`src/rtl/i2c_pkg.sv`:
```
// Shared definitions for the I2C codec init sequencer: master register map,
// command/status bit positions and the sequencer state encoding.
`timescale 1ns/1ps
package i2c_pkg;

  // Register addresses of the i2c master's Avalon slave port
  localparam logic [1:0] REG_TX     = 2'd0;
  localparam logic [1:0] REG_CMD    = 2'd1;
  localparam logic [1:0] REG_STATUS = 2'd2;

  // Command register bit positions
  localparam int CMD_START_BIT = 0;
  localparam int CMD_WRITE_BIT = 1;
  localparam int CMD_ACK_BIT   = 2;
  localparam int CMD_STOP_BIT  = 3;

  localparam logic [7:0] CMD_START = 8'(1 << CMD_START_BIT);
  localparam logic [7:0] CMD_WRITE = 8'(1 << CMD_WRITE_BIT);
  localparam logic [7:0] CMD_ACK   = 8'(1 << CMD_ACK_BIT);
  localparam logic [7:0] CMD_STOP  = 8'(1 << CMD_STOP_BIT);

  // Status register field positions
  localparam int ST_BUSY_BIT = 0;
  localparam int ST_RDY_BIT  = 1;
  localparam int ST_ERR_LSB  = 2;
  localparam int ST_ERR_MSB  = 3;

  typedef enum logic [3:0] {
    IDLE,
    FETCH,
    LOAD,
    WR_DATA,
    WR_CMD,
    POLL_RD,
    POLL_CHK,
    NEXT_BYTE,
    NEXT_WORD,
    DONE,
    FAIL
  } seqState_e;

  // Command that accompanies each of the three bytes of a register write:
  // address byte opens the transaction, the last data byte closes it.
  function automatic logic [7:0] cmdForByte(input logic [1:0] byteCnt);
    logic [7:0] cmd;
    case (byteCnt)
      2'd0:    cmd = CMD_START | CMD_WRITE;
      2'd1:    cmd = CMD_WRITE;
      default: cmd = CMD_WRITE | CMD_STOP;
    endcase
    return cmd;
  endfunction

endpackage

```
`src/rtl/i2c_init_sequencer.sv`:
```
// Walks an external table of codec configuration words and writes each one
// over I2C through an Avalon-attached i2c master, retrying NACKed words.
`timescale 1ns/1ps
module i2c_init_sequencer
  import i2c_pkg::*;
#(
  parameter logic [6:0] DEV_ADR   = 7'h1A,
  parameter int         N_REGS    = 11,
  parameter int         MAX_RETRY = 3,
  localparam int        IdxW      = (N_REGS > 1) ? $clog2(N_REGS) : 1
) (
  input  logic            clk,
  input  logic            reset,
  input  logic            start,
  output logic            busy,
  output logic            done,
  output logic            fail,
  output logic [IdxW-1:0] tblAdr,
  input  logic [15:0]     tblData,
  output logic [1:0]      avmAdr,
  output logic            avmWr,
  output logic [7:0]      avmWrData,
  output logic            avmRd,
  input  logic [7:0]      avmRdData
);

  localparam int RetryW = (MAX_RETRY > 0) ? $clog2(MAX_RETRY + 1) : 1;
  localparam logic [IdxW-1:0]   LastIdx  = IdxW'(N_REGS - 1);
  localparam logic [RetryW-1:0] MaxRetry = RetryW'(MAX_RETRY);

  seqState_e         state;
  logic [IdxW-1:0]   idx;
  logic [RetryW-1:0] retryCnt;
  logic [1:0]        byteCnt;
  logic [15:0]       word;
  logic              stopping;
  logic              giveUp;

  logic [1:0] statusErr;
  logic       unusedStatus;

  assign statusErr    = avmRdData[ST_ERR_MSB:ST_ERR_LSB];
  assign unusedStatus = ^{avmRdData[7:4], avmRdData[ST_RDY_BIT]};

  // Byte sent on the bus for a given position within the current word
  function automatic logic [7:0] byteFor(input logic [1:0] pos, input logic [15:0] w);
    logic [7:0] b;
    case (pos)
      2'd0:    b = {DEV_ADR, 1'b0};
      2'd1:    b = w[15:8];
      default: b = w[7:0];
    endcase
    return b;
  endfunction

  // Sequencer FSM; bus strobes are set on entry so they coincide with their state
  always_ff @(posedge clk) begin
    if (!reset) begin
      state     <= IDLE;
      busy      <= 1'b0;
      done      <= 1'b0;
      fail      <= 1'b0;
      tblAdr    <= '0;
      avmAdr    <= '0;
      avmWr     <= 1'b0;
      avmWrData <= '0;
      avmRd     <= 1'b0;
      idx       <= '0;
      retryCnt  <= '0;
      byteCnt   <= '0;
      word      <= '0;
      stopping  <= 1'b0;
      giveUp    <= 1'b0;
    end else begin
      avmWr <= 1'b0;
      avmRd <= 1'b0;
      done  <= 1'b0;
      case (state)
        IDLE: begin
          if (start) begin
            busy     <= 1'b1;
            fail     <= 1'b0;
            idx      <= '0;
            retryCnt <= '0;
            tblAdr   <= '0;
            stopping <= 1'b0;
            giveUp   <= 1'b0;
            state    <= FETCH;
          end
        end
        FETCH: state <= LOAD;
        LOAD: begin
          word      <= tblData;
          byteCnt   <= 2'd0;
          avmWr     <= 1'b1;
          avmAdr    <= REG_TX;
          avmWrData <= byteFor(2'd0, tblData);
          state     <= WR_DATA;
        end
        WR_DATA: begin
          avmWr     <= 1'b1;
          avmAdr    <= REG_CMD;
          avmWrData <= cmdForByte(byteCnt);
          state     <= WR_CMD;
        end
        WR_CMD: begin
          if (giveUp) begin
            fail  <= 1'b1;
            busy  <= 1'b0;
            state <= FAIL;
          end else begin
            avmRd  <= 1'b1;
            avmAdr <= REG_STATUS;
            state  <= POLL_RD;
          end
        end
        POLL_RD: state <= POLL_CHK;
        POLL_CHK: begin
          if (avmRdData[ST_BUSY_BIT]) begin
            avmRd  <= 1'b1;
            avmAdr <= REG_STATUS;
            state  <= POLL_RD;
          end else if (stopping) begin
            stopping <= 1'b0;
            tblAdr   <= idx;
            state    <= FETCH;
          end else if (statusErr != 2'b00) begin
            avmWr     <= 1'b1;
            avmAdr    <= REG_CMD;
            avmWrData <= CMD_STOP;
            if (retryCnt < MaxRetry) begin
              retryCnt <= retryCnt + RetryW'(1);
              stopping <= 1'b1;
            end else begin
              giveUp <= 1'b1;
            end
            state <= WR_CMD;
          end else begin
            state <= NEXT_BYTE;
          end
        end
        NEXT_BYTE: begin
          if (byteCnt == 2'd2) begin
            state <= NEXT_WORD;
          end else begin
            byteCnt   <= byteCnt + 2'd1;
            avmWr     <= 1'b1;
            avmAdr    <= REG_TX;
            avmWrData <= byteFor(byteCnt + 2'd1, word);
            state     <= WR_DATA;
          end
        end
        NEXT_WORD: begin
          retryCnt <= '0;
          if (idx == LastIdx) begin
            done  <= 1'b1;
            busy  <= 1'b0;
            state <= DONE;
          end else begin
            idx    <= idx + IdxW'(1);
            tblAdr <= idx + IdxW'(1);
            state  <= FETCH;
          end
        end
        DONE:    state <= IDLE;
        FAIL:    state <= IDLE;
        default: state <= IDLE;
      endcase
    end
  end

endmodule

```
`config.mk`:
```
export PLATFORM = ihp-sg13g2
export DESIGN_NAME = i2c_init_sequencer
export DESIGN_NICKNAME = d
export VERILOG_FILES = /design/src/rtl/i2c_pkg.sv /design/src/rtl/i2c_init_sequencer.sv
export SDC_FILE = /design/constraint.sdc
export NUM_CORES = 1
export LEC_CHECK = 0
export ABC_AREA = 1
export ABC_CLOCK_PERIOD_IN_PS = 1900
export BUFFER_PORTS_ARGS = -buffer_cell sg13g2_buf_2
export CAP_MARGIN = 20
export CORE_MARGIN = 22
export CORE_UTILIZATION = 35
export DETAILED_ROUTE_END_ITERATION = 6
export SYNTH_ARGS = -nofsm -noshare
export SYNTH_HDL_FRONTEND = slang
export SYNTH_SLANG_ARGS = --single-unit
```
`constraint.sdc`:
```
create_clock -name clk -period 1.9 [get_ports clk]
set_input_delay 0.285 -clock clk [delete_from_list [all_inputs] [get_ports clk]]
set_output_delay 0.285 -clock clk [all_outputs]
set_load 0.03 [all_outputs]
```
Word-level counts from Yosys, hierarchy flattened
Index checks and enable logic that the tools add are counted.

$add $sub $neg: 3. Magnitude comparators: 1. Equal/unequal tests: 26. Mux-type cells: 61. Reduce and logical (&&, ||, !) cells: 24.

Operators by type and width (number): $pmux 4 s9 (1); $mux 4 (8); $mux 8 (4); $pmux 8 s4 (1); $mux 2 (12); $ne 2x2->1 const B (12); $mux 1 (20); $eq 4x3->1 const B (4); $pmux 4 s2 (2); $pmux 8 s2 (1); $reduce_and 5->1 (3); $pmux 4 s3 (1); $reduce_and 6->1 (2); $pmux 2 s5 (1); $reduce_bool 2->1 (5); $reduce_and 3->1 (3); $eq 4x2->1 const B (2); $eq 4x4->1 const B (2); $pmux 1 s2 (4); $mux 3 (2); $ne 3x3->1 const B (2); $pmux 1 s3 (2); $pmux 2 s3 (1); $reduce_bool 3->1 (2); other kinds (14) (18).

Flip-flop bits (word level): 49. Input port bits: 27.

Logic depth before layout (Yosys ltp)
Gate-level depths: netlist (run 1).

Depth after elaboration: 6. Gate-level depth with buffers: 10.

Worst setup path before layout (run 1)
OpenSTA, ideal clock, no wires.

Path kind: register -> register. Start: register state[2]. End: register tblAdr[3]. Arrival time: 0.905 ns. Slack: 0.875 ns. Cell stages (with the launch flop): 11. Buffers on the path: 0. Clock period less this slack: 1.025 ns. Path through: dfrbpq_1 nand2_2 inv_1 nand2_2 nand2_1 nand2_1 nor2_1 nand2_1 nand2_1 nand2_1 nor2b_2.

Longest elaborated chain between the ends: 3.

Ends and longest elaborated chain: from (decl) (RTL line i2c_init_sequencer.sv:31) `seqState_e state;`; from (signal assigned) (RTL line i2c_init_sequencer.sv:59) `state <= IDLE;`; from (signal assigned) (RTL line i2c_init_sequencer.sv:88) `state <= FETCH;`; from (signal assigned) (RTL line i2c_init_sequencer.sv:91) `FETCH: state <= LOAD;`; $eq 4x4->1, or another cell as far along (RTL line i2c_init_sequencer.sv:78) `case (state)`; $ne 2x2->1 (no source line) or $reduce_bool 3->1 (tied branches); $reduce_and 5->1 (no source line); to (signal assigned) (RTL line i2c_init_sequencer.sv:125) `tblAdr <= idx;`; to (signal assigned) (RTL line i2c_init_sequencer.sv:161) `tblAdr <= idx + IdxW'(1);`; to (decl) (RTL line i2c_init_sequencer.sv:18) `output logic [IdxW-1:0] tblAdr,`.

Several ways; a longest one is shown, not always the timed one. A chain may end at the register's enable or synchronous reset.

Worst setup path in the final report (run 1)
Ends and elaborated chain as after synthesis.

==> impl_metrics.py, run 1 <==
metrics = {
    "timing": {
        "max_clock_freq_ghz": 0.747,
        "fin_crit_ns": 1.34,
        "fanout_violations": 0,
        "min_period_over_period_pct": 70.5,
        "final-hold-violation-count": 0,
        "rsz0062_at_grt": "false",
        "tns_ns": 0,
        "relSlewSlack_pct": 85.5,
        "timing.final.max_slew_violations": 0,
        "worst_pin_slew_ns": 0.365,
        "finalSetupViolCount": 0,
        "finalClockSkew_ns": 0.00750,
        "hold_ws_ns": 0.251,
        "worst_slack_ns": 0.561,
    },
    "pwr": {
        "powerDensity_nw_per_um2": 566,
        "fin_total_pwr_mw": 3.25,
        "p_leak_nw": 481,
        "switching_share_pct": 29.9,
        "internal_power_mw": 2.28,
        "switching_power_mw": 0.972,
        "p_seq_share_pct": 57.4,
        "comb_power_share_pct": 29.4,
        "peakVddDrop_mv": 9.61,
        "clkPwrFrac_pct": 13.2,
    },
    "cts": {
        "htree_levels": 3,
        "worstSkewPairLatency_ns": 0.23,
        "cts_resized": 0,
        "clock_path_buffers": 2,
        "postCtsSetupRepairBufs": 0,
        "cts_buffers": 9,
        "clk_pin_slew_ns": 0.05,
        "tritoncts": "done",
        "clock-sinks": 49,
        "cts_root_buf": "buf_4",
        "hold_buffers": 0,
    },
    "hold_path": {
        "hold_class": "primary input to flip-flop",
    },
    "placed_design": {
        "io_buffers": 40,
        "placedCellCount": 448,
        "post-place-ws_ns": 0.581,
        "dp_hpwl_mm": 7.20,
        "placed_area_sq_um": 5580,
        "place_congestion": 0.515,
    },
    "route": {
        "wl_mm": 8.94,
        "final_antenna_net_count": 0,
        "vias": 2393,
        "metal4_length_um": 140,
        "viasPerCell": 5.16,
        "drtPass1Iterations": 4,
        "drt-initial-drc-count": 139,
        "wl_metal2_mm": 4.97,
        "wire_per_inst_um": 19.3,
        "drc": 0,
        "wl_metal3_mm": 3.78,
    },
    "layout": {
        "drive_gt1_share_pct": 14.9,
        "area_growth_pct": 18.8,
        "insertedDiodeCount": 0,
        "nNetsFinal": 486,
        "final_cell_mix": "72 x nor2_1, 60 x nand2_1, 49 x dfrbpq_1, 49 x tiehi, 46 x inv_1",
        "layout.cells.non_filler": 464,
        "layout_commonest_cell": "nor2_1",
        "fill_cells": 875,
        "final_area_sq_um": 5740,
        "final_util_pct": 43.3,
    },
    "global_route": {
        "grt_usage_pct": 4.73,
        "grt_max_degree": 9,
        "grt_first_pass_wirelength_mm": 14.0,
        "grt_overflow_total": 0,
        "antenna_found_initial": 0,
        "first_global_vias": 2395,
    },
    "critical_path": {
        "worst_setup_path_start_kind": "flip-flop",
        "end_kind": "flip-flop",
        "cp_slowest_cell": "dfrbpq_1",
        "crit_type": "flip-flop to flip-flop",
        "critPathMaxFanout": 8,
        "crit_arrival_ns": 1.46,
        "cp_cell_sequence": "nand2_2 -> inv_1 -> nand2_2 -> buf_1 -> nand2_1 -> nand2_1 -> nor2_1 -> nand2_1 -> nand2_1 -> nand2_1 -> nor2b_2",
        "slowest_delay_ns": 0.29,
        "critical_path.most_common_cell": "nand2_1",
        "crit_required_ns": 2.02,
    },
    "die": {
        "io_pins": 46,
        "taps": 0,
        "start_util_pct": 36.4,
        "dieArea_sq_um": 26100,
        "die_height_um": 162,
        "core_area_sq_um": 13300,
        "fp.dieW_um": 162,
        "rows": 30,
    },
    "synth": {
        "synthesis.instances": 356,
        "mappedNetlistArea_sq_um": 4830,
        "yosys_warnings": 1,
        "ys_types": 20,
        "ys_seq_area_share_pct": 49.7,
        "ys_ff_latch": 49,
        "synth_area_per_cell_sq_um": 13.6,
    },
    "run_status": {
        "outcome": "completed",
    },
    "run": {
        "cap_violations": 0,
    },
}
## worst paths after layout
kind | end | slack (ns) | cells past startpoint | start
max | tblAdr[3] | 0.56 | 11 | state[2]
max reg2reg | tblAdr[3] | 0.56 | 11 | state[2]
min | word[5] | 0.25 | 3 | tblData[5]
min reg2reg | word[5] | 0.29 | 2 | word[5]
## sequential cells by signal, indices dropped and copies added, names as in the netlist
| name | count |
|---|---|
| avmWrData | 8 |
| word | 16 |
| avmAdr | 2 |
| giveUp | 1 |
| avmWr | 1 |
| busy | 1 |
| tblAdr | 4 |
| idx | 4 |
| fail | 1 |
| state | 4 |
| avmRd | 1 |
| done | 1 |
| retryCnt | 2 |
| byteCnt | 2 |
| stopping | 1 |
## cells by family (layout without fill, tap and decap cells)
kind of cell,count (synthesis),in the layout,share of synthesized area [%]
simple gates,186,186,30.9
compound gates,69,69,13.0
xor+xnor,1,1,0.300
other cells,1,49,0.150
buf+inv,50,110,6.04
flops,49,49,49.7
## power groups by stage
| stage | clock, mW | combinational (mW) | sequential (mW) |
|---|---|---|---|
| floorplan | 0 | 0.575 | 1.98 |
| global placement | 0 | 0.954 | 1.88 |
| global route | 0.484 | 1.08 | 1.88 |
| detailed placement | 0 | 0.966 | 1.89 |
| finish | 0.430 | 0.953 | 1.86 |
| CTS | 0.451 | 0.968 | 1.87 |
## layout make-up
cell class	instances	area, sq um	area share (%)
inverters	42	234	4.07
tie cells	49	356	6.19
clock inverters	7	38.1	0.663
repair buffers	52	452	7.86
multi-input cells	256	2130	37.1
clock buffers	9	131	2.27
flip-flops and latches	49	2400	41.8
## worst max-delay path: cells and delay by family (launching register included)
kind	cells	cell delay (ns)
buffers and inverters	2	0.23
DFF	1	0.29
and+or+nand+nor	9	0.71
## layer usage
metal	global-route usage [%]	up-vias	part of all wire, %
Metal1	-	1344	-
Metal2	12.2	1014	56
Metal3	7.27	31	42
Metal4	0	4	1.6
Metal5	0	-	0.54
## cells in the mapped netlist
| cell type | count | share of area [%] |
|---|---|---|
| nor2_1 | 72 | 11 |
| nand2_1 | 60 | 9.0 |
| dfrbpq_1 | 49 | 50 |
| inv_1 | 39 | 4.4 |
| a21oi_1 | 35 | 6.6 |
| o21ai_1 | 33 | 6.2 |
| nand3_1 | 23 | 4.3 |
| nor3_1 | 9 | 1.7 |
| buf_1 | 8 | 1.2 |
| nor2_2 | 8 | 1.8 |
| nand2_2 | 6 | 1.4 |
| inv_2 | 3 | 0.45 |
| nor2b_1 | 3 | 0.56 |
| nand3b_1 | 2 | 0.53 |
| a22oi_1 | 1 | 0.22 |
| nand2b_1 | 1 | 0.19 |
| nor2b_2 | 1 | 0.26 |
| nor3_2 | 1 | 0.34 |
| tiehi | 1 | 0.15 |
| xnor2_1 | 1 | 0.30 |
(Power assumes the default switching activity.)
==> inputs of run 2 (changes only) <==
--- a/config.mk
+++ b/config.mk
@@ -6,7 +6,7 @@
 export NUM_CORES = 1
 export LEC_CHECK = 0
 export ABC_AREA = 1
-export ABC_CLOCK_PERIOD_IN_PS = 1900
+export ABC_CLOCK_PERIOD_IN_PS = 1200
 export BUFFER_PORTS_ARGS = -buffer_cell sg13g2_buf_2
 export CAP_MARGIN = 20
 export CORE_MARGIN = 22
==> constraint.sdc (replaced) <==
create_clock -name clk -period 1.2 [get_ports clk]
set_input_delay 0.18 -clock clk [delete_from_list [all_inputs] [get_ports clk]]
set_output_delay 0.18 -clock clk [all_outputs]
set_load 0.03 [all_outputs]
==> run 2 against run 1 <==
Sequential share of layout area is 1.3 points lower. Wire length is 2.8% higher. Power is 62% higher. Highest routed layer is now Metal4. Largest cell class unchanged.
==> impl_metrics.py, run 2 (same netlist as run 1, synthesis figures left out) <==
metrics = {
    "route": {
        "metal4_length_um": 206,
        "wl_metal2_mm": 5.12,
        "drt-initial-drc-count": 133,
        "drc": 0,
        "final_antenna_net_count": 0,
        "drtPass1Iterations": 4,
        "wl_mm": 9.19,
        "wire_per_inst_um": 19.0,
        "vias": 2445,
        "wl_metal3_mm": 3.87,
        "viasPerCell": 5.04,
    },
    "timing": {
        "min_period_over_period_pct": 93.2,
        "finalSetupViolCount": 0,
        "finalClockSkew_ns": 0.00651,
        "tns_ns": 0,
        "hold_ws_ns": 0.146,
        "worst_pin_slew_ns": 0.205,
        "relSlewSlack_pct": 91.8,
        "final-hold-violation-count": 0,
        "max_clock_freq_ghz": 0.895,
        "timing.final.max_slew_violations": 0,
        "fin_crit_ns": 1.12,
        "fanout_violations": 0,
        "worst_slack_ns": 0.0822,
    },
    "die": {
        "dieArea_sq_um": 26100,
        "io_pins": 46,
        "rows": 30,
        "fp.dieW_um": 162,
        "start_util_pct": 36.4,
        "die_height_um": 162,
        "taps": 0,
        "core_area_sq_um": 13300,
    },
    "cts": {
        "clk_pin_slew_ns": 0.05,
        "cts_buffers": 9,
        "clock-sinks": 49,
        "clock_path_buffers": 2,
        "tritoncts": "done",
        "cts_root_buf": "buf_4",
        "worstSkewPairLatency_ns": 0.24,
        "htree_levels": 3,
    },
    "pwr": {
        "powerDensity_nw_per_um2": 883,
        "peakVddDrop_mv": 15.5,
        "p_leak_nw": 474,
        "fin_total_pwr_mw": 5.25,
    },
    "global_route": {
        "antenna_found_initial": 0,
        "grt_overflow_total": 0,
        "first_global_vias": 2438,
        "grt_usage_pct": 4.89,
        "grt_max_degree": 9,
        "grt_first_pass_wirelength_mm": 14.4,
    },
    "critical_path": {
        "crit_required_ns": 1.32,
        "reg2reg_slack_ns": 0.08,
        "slowest_delay_ns": 0.23,
        "critPathTopFamily": "simple AND/OR/NAND/NOR gates",
        "worst_setup_path_start_kind": "flip-flop",
        "crit_type": "flip-flop to flip-flop",
        "cp_cell_sequence": "nor2_2 -> nand3_1 -> buf_1 -> nor3_1 -> nor2_1 -> nand2_1 -> nor2b_2",
        "crit_arrival_ns": 1.24,
        "path_buf_inv": 1,
        "cp_slowest_cell": "dfrbpq_2",
        "end_kind": "flip-flop",
        "critPathMaxFanout": 7,
    },
    "layout": {
        "fill_cells": 853,
        "nNetsFinal": 507,
        "largest_register": "word",
        "reg.largest.list": "word: 16 flops, avmWrData: 8 flops",
        "final_cell_mix": "70 x nor2_1, 56 x nand2_1, 49 x tiehi, 46 x inv_1, 46 x dfrbpq_1",
        "area_growth_pct": 23.0,
        "drive_gt1_share_pct": 16.9,
        "layout_commonest_cell": "nor2_1",
        "largest_register_ffs": 16,
        "final_util_pct": 44.8,
        "insertedDiodeCount": 0,
    },
    "run": {
        "cap_violations": 0,
    },
    "placed_design": {
        "io_buffers": 40,
        "dp_hpwl_mm": 7.53,
        "place_congestion": 0.514,
        "post-place-ws_ns": 0.0459,
    },
    "run_status": {
        "outcome": "completed",
    },
    "hold_path": {
        "hold_class": "primary input to flip-flop",
    },
}
run 2: changes by cell type in the layout (fill, tap and decap cells not counted), sizes merged:
cell	previous run	this run
buf	61	82
run 2: cell type report:
type / instances / area (sq um) / share of cell area, %
clock inverters: 7 / 38.1 / 0.641
clock buffers: 9 / 131 / 2.20
inverters: 42 / 234 / 3.94
flip-flops and latches: 49 / 2410 / 40.5
repair buffers: 73 / 626 / 10.5
multi-input cells: 256 / 2160 / 36.3
tie cells: 49 / 356 / 5.98
run 2: repair_timing:
item / CTS / global route
gates resized for setup: 0 / 10
setup buffers: 0 / 1
setup endpoints to repair: 0 / 40
hold buffers: 0 / 0
run 2: worst paths after layout:
path                                   from        end  depth (start not counted)
worst min register to register      word[3]    word[3]                          2
worst max-delay path               state[0]  tblAdr[3]                          7
worst max register to register     state[0]  tblAdr[3]                          7
worst min-delay path            tblData[12]   word[12]                          3
run 2: power breakdown:
group	total, mW	switching, mW	internal (mW)
registers	2.96	0.157	2.80
logic	1.62	1.04	0.582
clock network	0.672	0.377	0.294
run 2: worst reg2reg max path, stage by stage (launching register included):
cell	delay, ns
dfrbpq_2	0.23
nor2_2	0.13
nand3_1	0.13
buf_1	0.16
nor3_1	0.16
nor2_1	0.06
nand2_1	0.04
nor2b_2	0.09
run 2: per-layer routing:
metal | GRT usage (%) | share of wire [%]
Metal2 | 12.5 | 56
Metal4 | 0 | 2.2
Metal3 | 7.63 | 42
Metal5 | 0 | 0
run 2: per-stage QoR:
step / area (sq um) / instances
2_1_floorplan: 5180 / 404
3_3_place_gp: 5740 / 468
3_5_place_dp: 5740 / 468
4_1_cts: 5910 / 484
5_1_grt: 5950 / 485
6_report: 5950 / 485
